==> src/rtl/hex_raster_pkg.sv <==
// Shared types and constants for the hex rasterizer back end.
package hex_raster_pkg;

  typedef logic signed [15:0] hex_coord_t;
  typedef logic [7:0]         hex_depth_t;
  typedef logic [7:0]         hex_mat_t;

  localparam int         HEX_BATCH     = 10;
  localparam hex_depth_t HEX_PAD_DEPTH = 8'hFF;
  localparam hex_coord_t HEX_PAD_COORD = 16'sh8000;

  typedef enum logic [1:0] {
    ST_EMPTY   = 2'd0,
    ST_FILLING = 2'd1,
    ST_FLUSH   = 2'd2
  } batch_state_e;

endpackage

==> src/rtl/hex_batch_stats.sv <==
// Saturating batch / pad-slot counters for hex_event_batcher (HEX_BATCH_STATS_EN builds only).
module hex_batch_stats (
  input  logic        clk,
  input  logic        reset,
  input  logic        clear,
  input  logic        transfer,
  input  logic [3:0]  pad_add,
  output logic [31:0] stat_batches,
  output logic [31:0] stat_pad_slots
);

  logic [32:0] pad_sum_s;

  // Widened sum so an overflow can be detected and clamped.
  always_comb begin
    pad_sum_s = {1'b0, stat_pad_slots} + {29'd0, pad_add};
  end

  // Counter registers: clear on frame start, saturate at all-ones.
  always_ff @(posedge clk or posedge reset) begin
    if (reset) begin
      stat_batches   <= 32'd0;
      stat_pad_slots <= 32'd0;
    end else if (clear) begin
      stat_batches   <= 32'd0;
      stat_pad_slots <= 32'd0;
    end else if (transfer) begin
      if (stat_batches != 32'hFFFF_FFFF) begin
        stat_batches <= stat_batches + 32'd1;
      end
      stat_pad_slots <= pad_sum_s[32] ? 32'hFFFF_FFFF : pad_sum_s[31:0];
    end
  end

endmodule

==> src/rtl/hex_event_batcher.sv <==
// Packs single hex fragments into fixed-size single-material batches for the event writer.
// Define HEX_BATCH_STATS_EN to add the stat_batches / stat_pad_slots counters.
module hex_event_batcher
  import hex_raster_pkg::*;
#(
  parameter int         BATCH     = HEX_BATCH,
  parameter hex_depth_t PAD_DEPTH = HEX_PAD_DEPTH,
  parameter hex_coord_t PAD_COORD = HEX_PAD_COORD
) (
  input  logic               clk,
  input  logic               reset,
  input  logic               frame_start,
  input  logic               in_valid,
  output logic               in_ready,
  input  logic signed [15:0] in_q,
  input  logic signed [15:0] in_r,
  input  logic [7:0]         in_depth,
  input  logic [7:0]         in_material,
  input  logic               in_last,
  output logic               out_valid,
  input  logic               out_ready,
  output logic signed [15:0] out_q     [0:BATCH-1],
  output logic signed [15:0] out_r     [0:BATCH-1],
  output logic [7:0]         out_depth [0:BATCH-1],
  output logic [7:0]         out_material,
  output logic [3:0]         out_count
`ifdef HEX_BATCH_STATS_EN
  ,
  output logic [31:0]        stat_batches,
  output logic [31:0]        stat_pad_slots
`endif
);

  batch_state_e state_r, state_nxt_s;
  logic [3:0]   count_r, count_nxt_s, slot_s;
  hex_mat_t     cur_mat_r;
  hex_coord_t   fill_q_r     [BATCH];
  hex_coord_t   fill_r_r     [BATCH];
  hex_depth_t   fill_depth_r [BATCH];

  logic out_free_s, mismatch_s, accept_s, transfer_s, closes_s;

  // Handshake, transfer decision and slot addressing.
  always_comb begin
    out_free_s  = !out_valid || out_ready;
    mismatch_s  = in_valid && (state_r == ST_FILLING) && (in_material != cur_mat_r);
    in_ready    = ((state_r != ST_FLUSH) || out_free_s) && !mismatch_s && !frame_start;
    accept_s    = in_valid && in_ready;
    transfer_s  = (state_r == ST_FLUSH) && out_free_s && !frame_start;
    // A hex accepted while the batch moves out starts the next batch at slot 0.
    slot_s      = transfer_s ? 4'd0 : count_r;
    closes_s    = in_last || (slot_s == 4'(BATCH - 1));
    count_nxt_s = frame_start ? 4'd0 : (slot_s + {3'd0, accept_s});
  end

  // Next-state logic; frame_start overrides everything.
  always_comb begin
    state_nxt_s = state_r;
    if (frame_start) begin
      state_nxt_s = ST_EMPTY;
    end else begin
      case (state_r)
        ST_EMPTY: begin
          if (accept_s) begin
            state_nxt_s = closes_s ? ST_FLUSH : ST_FILLING;
          end else begin
            state_nxt_s = ST_EMPTY;
          end
        end
        ST_FILLING: begin
          if ((accept_s && closes_s) || mismatch_s) begin
            state_nxt_s = ST_FLUSH;
          end else begin
            state_nxt_s = ST_FILLING;
          end
        end
        ST_FLUSH: begin
          if (!transfer_s) begin
            state_nxt_s = ST_FLUSH;
          end else if (accept_s) begin
            state_nxt_s = closes_s ? ST_FLUSH : ST_FILLING;
          end else begin
            state_nxt_s = ST_EMPTY;
          end
        end
        default: state_nxt_s = ST_EMPTY;
      endcase
    end
  end

  // Fill buffer, slot counter, current material and state register.
  always_ff @(posedge clk or posedge reset) begin
    if (reset) begin
      state_r   <= ST_EMPTY;
      count_r   <= 4'd0;
      cur_mat_r <= 8'd0;
      for (int i = 0; i < BATCH; i++) begin
        fill_q_r[i]     <= 16'sd0;
        fill_r_r[i]     <= 16'sd0;
        fill_depth_r[i] <= 8'd0;
      end
    end else begin
      state_r <= state_nxt_s;
      count_r <= count_nxt_s;
      if (accept_s) begin
        fill_q_r[slot_s]     <= in_q;
        fill_r_r[slot_s]     <= in_r;
        fill_depth_r[slot_s] <= in_depth;
        if (slot_s == 4'd0) begin
          cur_mat_r <= in_material;
        end
      end
    end
  end

  // Output register: loaded on transfer, held under backpressure, dropped on drain.
  always_ff @(posedge clk or posedge reset) begin
    if (reset) begin
      out_valid    <= 1'b0;
      out_count    <= 4'd0;
      out_material <= 8'd0;
      for (int i = 0; i < BATCH; i++) begin
        out_q[i]     <= 16'sd0;
        out_r[i]     <= 16'sd0;
        out_depth[i] <= 8'd0;
      end
    end else if (frame_start) begin
      out_valid <= 1'b0;
    end else if (transfer_s) begin
      for (int i = 0; i < BATCH; i++) begin
        out_q[i]     <= (4'(i) < count_r) ? fill_q_r[i]     : PAD_COORD;
        out_r[i]     <= (4'(i) < count_r) ? fill_r_r[i]     : PAD_COORD;
        out_depth[i] <= (4'(i) < count_r) ? fill_depth_r[i] : PAD_DEPTH;
      end
      out_count    <= count_r;
      out_material <= cur_mat_r;
      out_valid    <= 1'b1;
    end else if (out_valid && out_ready) begin
      out_valid <= 1'b0;
    end
  end

`ifdef HEX_BATCH_STATS_EN
  hex_batch_stats u_stats (
    .clk            (clk),
    .reset          (reset),
    .clear          (frame_start),
    .transfer       (transfer_s),
    .pad_add        (4'(BATCH) - count_r),
    .stat_batches   (stat_batches),
    .stat_pad_slots (stat_pad_slots)
  );
`endif

endmodule

==> config.mk <==
export PLATFORM = asap7
export DESIGN_NAME = hex_event_batcher
export DESIGN_NICKNAME = d
export VERILOG_FILES = /design/src/rtl/hex_raster_pkg.sv /design/src/rtl/hex_batch_stats.sv /design/src/rtl/hex_event_batcher.sv
export SDC_FILE = /design/constraint.sdc
export NUM_CORES = 2
export LEC_CHECK = 0
export ABC_AREA = 1
export ABC_CLOCK_PERIOD_IN_PS = 4130
export BUFFER_PORTS_ARGS = -buffer_cell BUFx3_ASAP7_75t_R
export CORE_MARGIN = 2
export CORE_UTILIZATION = 50
export CORNER = BC
export DETAILED_ROUTE_END_ITERATION = 8
export GPL_TIMING_DRIVEN = 0
export PLACE_DENSITY = 0.71
export SETUP_SLACK_MARGIN = 10.0
export SLEW_MARGIN = 20
export SYNTH_ARGS = -nofsm -noshare
export SYNTH_HDL_FRONTEND = slang
export SYNTH_HIERARCHICAL = 1
export SYNTH_MINIMUM_KEEP_SIZE = 0
export SYNTH_SLANG_ARGS = --single-unit
==> constraint.sdc <==
# times in ps, capacitances in fF
create_clock -name clk -period 4130 [get_ports clk]
set_input_delay 0 -clock clk [delete_from_list [all_inputs] [get_ports clk]]
set_output_delay 0 -clock clk [all_outputs]
set_load 2 [all_outputs]
# After elaboration in Yosys (flattened, before gate mapping)
# Cells that the tools add are included.
# W data, S select, Z words.
[word_totals] reg_bits=827 inputBits=54 out_inout_bits=414 word_cells=156
[classes] addsub=1 n_lt_le_gt_ge=12 n_eq_ne=5 n_mux=48 n_bitwise=2 n_reduce_logical=22
[ops] op="$mux W16" n=21
[ops] op="$bwmux W160" n=2
[ops] op="$mux W8" n=11
[ops] op="$bwmux W80" n=1
[ops] op="$demux W16 S4" n=1
[ops] op="$demux W8 S4" n=1
[ops] op="$lt A3 B4 Y1 const A" n=4
[ops] op="$logic_and A1 B1 Y1" n=10
[ops] op="$mux W2" n=5
[ops] op="$lt A1 B4 Y1 const A" n=2
[ops] op="$lt A2 B4 Y1 const A" n=2
[ops] op="$lt A4 B4 Y1 const A" n=2
[ops] op="$mux W4" n=2
[ops] op="$ne A8 B8 Y1" n=1
[ops] op="$pmux W2 S3" n=1
[ops] op="$ge A5 B5 Y1 const B" n=1
[ops] op="$lt A5 B1 Y1 const B" n=1
[ops] op="$not A4 Y5" n=1
[ops] op="$add A4 B1 Y4" n=1
[ops] op="$eq A4 B4 Y1 const B" n=1
[ops] op="$logic_not A4 Y1" n=1
[ops] op="$logic_or A1 B1 Y1" n=4
[ops] op="$reduce_and A2 Y1" n=2
[ops] op="$logic_not A1 Y1" n=3
[ops] op="7 further kinds" n=9

# Longest topological paths before layout
[logic_depth] depth_word=12 ltp_mapped=12 ltp_nobuf=11

# Least setup slack after synthesis
# Ideal clock, no wire load.
[synth_path] path_type="register to register" start="register cur_mat_r[4]" end="register fill_depth_r[40] in the netlist's numbering" setup_ps=15.0 arrival_ps=226.5 slack_ps=3888.5 path_stages_with_launch=12 path_buffers=1 cell_sequence="DFFASRHQNx1 XOR2x2 NAND2x1 NOR2x1 AOI21x1 NOR3x2 NAND2x1 INVx1 NAND2x1 BUFx3 NAND2x1 NAND2x1"
[synth_between] elab_chain_cells=6
[synth_rtl] item="start: declaration" line_no="hex_event_batcher.sv:36" source="hex_mat_t cur_mat_r;"
[synth_rtl] item="start signal: assignment" line_no="hex_event_batcher.sv:110" source="cur_mat_r <= in_material;"
[synth_rtl] item="$ne A8 B8 Y1" line_no="hex_event_batcher.sv:46" source="mismatch_s = in_valid && (state_r == ST_FILLING) && (in_material != cur_mat_r);"
[synth_rtl] item="$logic_and A1 B1 Y1" line_no="hex_event_batcher.sv:46"
[synth_rtl] item="$logic_not A1 Y1" line_no="hex_event_batcher.sv:47" source="in_ready = ((state_r != ST_FLUSH) || out_free_s) && !mismatch_s && !frame_start;"
[synth_rtl] item="$logic_and A1 B1 Y1 (2 in a row)" line_no="hex_event_batcher.sv:47"
[synth_rtl] item="$logic_and A1 B1 Y1" line_no="hex_event_batcher.sv:48" source="accept_s = in_valid && in_ready;"
[synth_rtl] item="end signal: indexed assignment" line_no="hex_event_batcher.sv:108" source="fill_depth_r[slot_s] <= in_depth;"
[synth_rtl] item="end: declaration" line_no="hex_event_batcher.sv:39" source="hex_depth_t fill_depth_r [BATCH];"
# No other way between the ends.
# A chain may end at the register's enable or synchronous reset.

# Worst setup path in the final report
[layout_path] start="register cur_mat_r[0]" end="register fill_depth_r[42] in the netlist's numbering"
# Same word-level chain as after synthesis.

==> key figures <==
STA
  – Least-Margin Pin Slew: roughly 110 ps
  – Final Setup Violations: 0
  – RSZ-0062 raised after global routing: false
  – Minimum clock period: between 300 and 400 ps
  – Worst slew margin: 66.2%
  – Final setup TNS: 0 ps
  – Worst hold slack: just under 7 ps
  – Final period utilization: under 10%
  – Count of final hold-check violations: 0
  – Fmax: roughly 3200 MHz
  – Worst Skew: slightly below 8 ps
  – Max Transition Viols Final: 0

GRT
  – Maximum number of pins on one net before global-route repair: between 50 and 60
  – Vias in the first global route: 34000
  – Grt total ovfl: 0
  – Total global-route track usage: between 10% and 20%
  – First-pass GRT wire length: 21400 um

Placement
  – Post-DP Area: around 630 um2
  – GP Congestion: ~0.60
  – Detailed Place HPWL: 11100 um
  – Buffers added on ports: approximately 430

Worst setup path
  – WP data arrival: approximately 370 ps
  – Reg2reg end: fill_depth_r[42]
  – Worst R2R Start: cur_mat_r[0]
  – R2R depth: 11
  – Crit path required time: ~4200 ps
  – Startpoint types: flop
  – Critical path type: flop to flop
  – Critical path peak fanout: 10
  – Worst Setup End Kind: flop
  – FF-to-FF setup slack: ~3800 ps

Yosys
  – Seq/Total Area, Yosys: between 50% and 60%
  – Synth cell types: 28
  – Synth Warn #: 32
  – Async S/R FF share, synth: 100%
  – Synth Area per Inst: roughly 0.15 um2
  – Mapped Cells: 3594
  – Synthesized area: about 540 um2
  – Top_reg_cell synth: DFFASRHQNx1
  – Number of synthesized register bits: 827

Clock tree
  – Max Buffers Root-to-Sink: 3
  – Clock Pin Slew Worst Setup and Hold Paths: between 10 and 15 ps
  – Clock sinks: about 830
  – CTS root buffer: BUFx8
  – CTS tree: done
  – H-tree depth: 2
  – Number of CTS-inserted buffers: 43
  – # Post-CTS Setup Buffers: 0
  – Clock Latency Late Sink: around 80 ps

Die
  – Core area: between 1000 and 1500 um2
  – DIE HEIGHT: around 37 um
  – I/O pin count: 468
  – Core Rows: about 120
  – Die Wd: between 30 and 40 um
  – Starting Density: between 50% and 60%
  – Die Footprint: 1370 um2

Job
  – Max-cap violations: 0

Route
  – Post-Route WL: between 10000 and 15000 um
  – Vias/cell: 7.06
  – DRT Pass-1 Iters: 4
  – Wire per inst: about 2.7 um
  – 1st-iter DRT viols: between 1000 and 1500
  – ANT nets after route: 0
  – Via Count: about 40000
  – Residual DRC: 0

Hold path
  – Worst Hold Endpoint: count_r[1]
  – Hold_sp: in_valid
  – Worst Hold Depth: 7
  – HP Class: primary input to flop

Layout
  – Ratio of cells with drive above 1 in the final layout: 22.2%
  – Final instance area: 673 um2
  – Area Growth Syn to Fin: 23.8%
  – Nets@finish: between 5000 and 6000
  – Fillers: approximately 5600
  – Number of diodes: 0
  – Commonest cells after routing, fill and taps aside: DFFASRHQNx1, TIEHIx1, INVx1
  – Area taken by multi-input logic gates: 175 um2
  – Register area: between 300 and 400 um2

Power and ir drop
  – Peak VDD IR: between 0.0007 and 0.0008 V
  – Pleak: 344 nW
  – PwrDens: roughly 890 nW/um2

Run status
  – Outcome: finished clean
sequential cells by signal (all words and copies together) (netlist names):
| register | count |
|---|---|
| out_q | 160 |
| fill_r_r | 160 |
| out_material | 8 |
| fill_depth_r | 80 |
| state_r | 2 |
| fill_q_r | 160 |
| out_depth | 80 |
| out_r | 160 |
| count_r | 4 |
| cur_mat_r | 8 |
| out_count | 4 |
| out_valid | 1 |
repair_timing:
item,4_1_cts,5_1_grt
resized for setup,0,0
hold buffers,321,0
hold endpoints to repair,688,0
critical path, cell delays in order (launching register included):
cell         delay, ps
DFFASRHQNx1         56
XOR2x2              26
NAND2x1              9
NOR2x1              11
AOI21x1             18
NOR3x2              22
NAND2x1             29
INVx1               23
NAND2x1             36
BUFx3               32
NAND2x1             10
NAND2x1             11
per-stage QoR:
stage | utilization (%) | setup WS [ps] | std cells | power, mW
after floorplan | - | 2531 | 4420 | 0.356
final | 62.7 | 3816 | 5564 | 0.599
after global routing | 62.7 | 3804 | 5564 | 0.615
after CTS | 62.7 | 3816 | 5564 | 0.599
after global placement | 58.3 | 2013 | 5149 | 0.389
after detailed placement | 58.8 | 3824 | 5168 | 0.376
worst max-delay path by stage:
stage                             from               end  slack (ps)  cells past startpoint
after global routing      cur_mat_r[4]      fill_q_r[93]        3804                     11
after CTS                 cur_mat_r[0]  fill_depth_r[44]        3816                     11
final                     cur_mat_r[0]  fill_depth_r[42]        3816                     11
after global placement           reset      out_depth[2]        2013                      2
after detailed placement  cur_mat_r[1]  fill_depth_r[44]        3824                     11
after floorplan                  reset        count_r[0]        2531                      1
Yosys cell counts, types with 21 or more instances:
| cell type | number | area (um2) |
|---|---|---|
| AOI21x1 | 26 | 3.03 |
| AOI22x1 | 60 | 8.75 |
| BUFx2 | 219 | 16.0 |
| NOR2x1 | 149 | 13.0 |
| AND3x1 | 145 | 12.7 |
| OR3x1 | 120 | 10.5 |
| DFFASRHQNx1 | 827 | 313 |
| NAND3x1 | 83 | 13.3 |
| BUFx3 | 37 | 3.24 |
| OAI21x1 | 172 | 20.1 |
| OA21x2 | 21 | 2.14 |
| INVx1 | 801 | 35.0 |
| NAND2x1 | 429 | 37.5 |
| OAI22x1 | 30 | 4.37 |
| AO22x1 | 150 | 19.7 |
| AO21x1 | 276 | 24.1 |
layout make-up:
class | count | area share [%]
Tie cell | 827 | 5.37
Tap cell | 303 | 1.31
Multi-Input combinational cell | 1700 | 26.0
Clock buffer | 61 | 2.42
Timing Repair Buffer | 766 | 9.92
Inverter | 804 | 5.23
Sequential cell | 827 | 46.6
Clock inverter | 14 | 0.210
Buffer | 262 | 2.98
report_power, final:
| group | internal (mW) | switching (mW) | leakage [nW] | total, mW |
|---|---|---|---|---|
| combinational | 0.0498 | 0.0652 | 237 | 0.115 |
| clock | 0.112 | 0.108 | 16.9 | 0.220 |
| sequential | 0.246 | 0.0177 | 90.3 | 0.264 |
| total | 0.408 | 0.191 | 344 | 0.599 |
cells by family after synthesis:
family	after synthesis	synth area share, %
AOI/OAI and AO/OA	737	15.2
xor gates and xnor gates	16	0.472
buffers and inverters	1066	10.2
DFF	827	57.6
other	1	0.00804
and+or+nand+nor	947	16.5
layer usage:
| metal | vias to the layer above | GRT usage (%) | wire length [um] |
|---|---|---|---|
| M1 | 13500 | - | - |
| M2 | 22200 | 30.2 | 5040 |
| M3 | 3102 | 26.0 | 7240 |
| M4 | 410 | 4.19 | 2130 |
| M5 | 12 | 2.55 | 533 |
| M6 | 0 | 0 | 3 |
| M7 | - | 0 | 0 |
(Power assumes the default switching activity.)
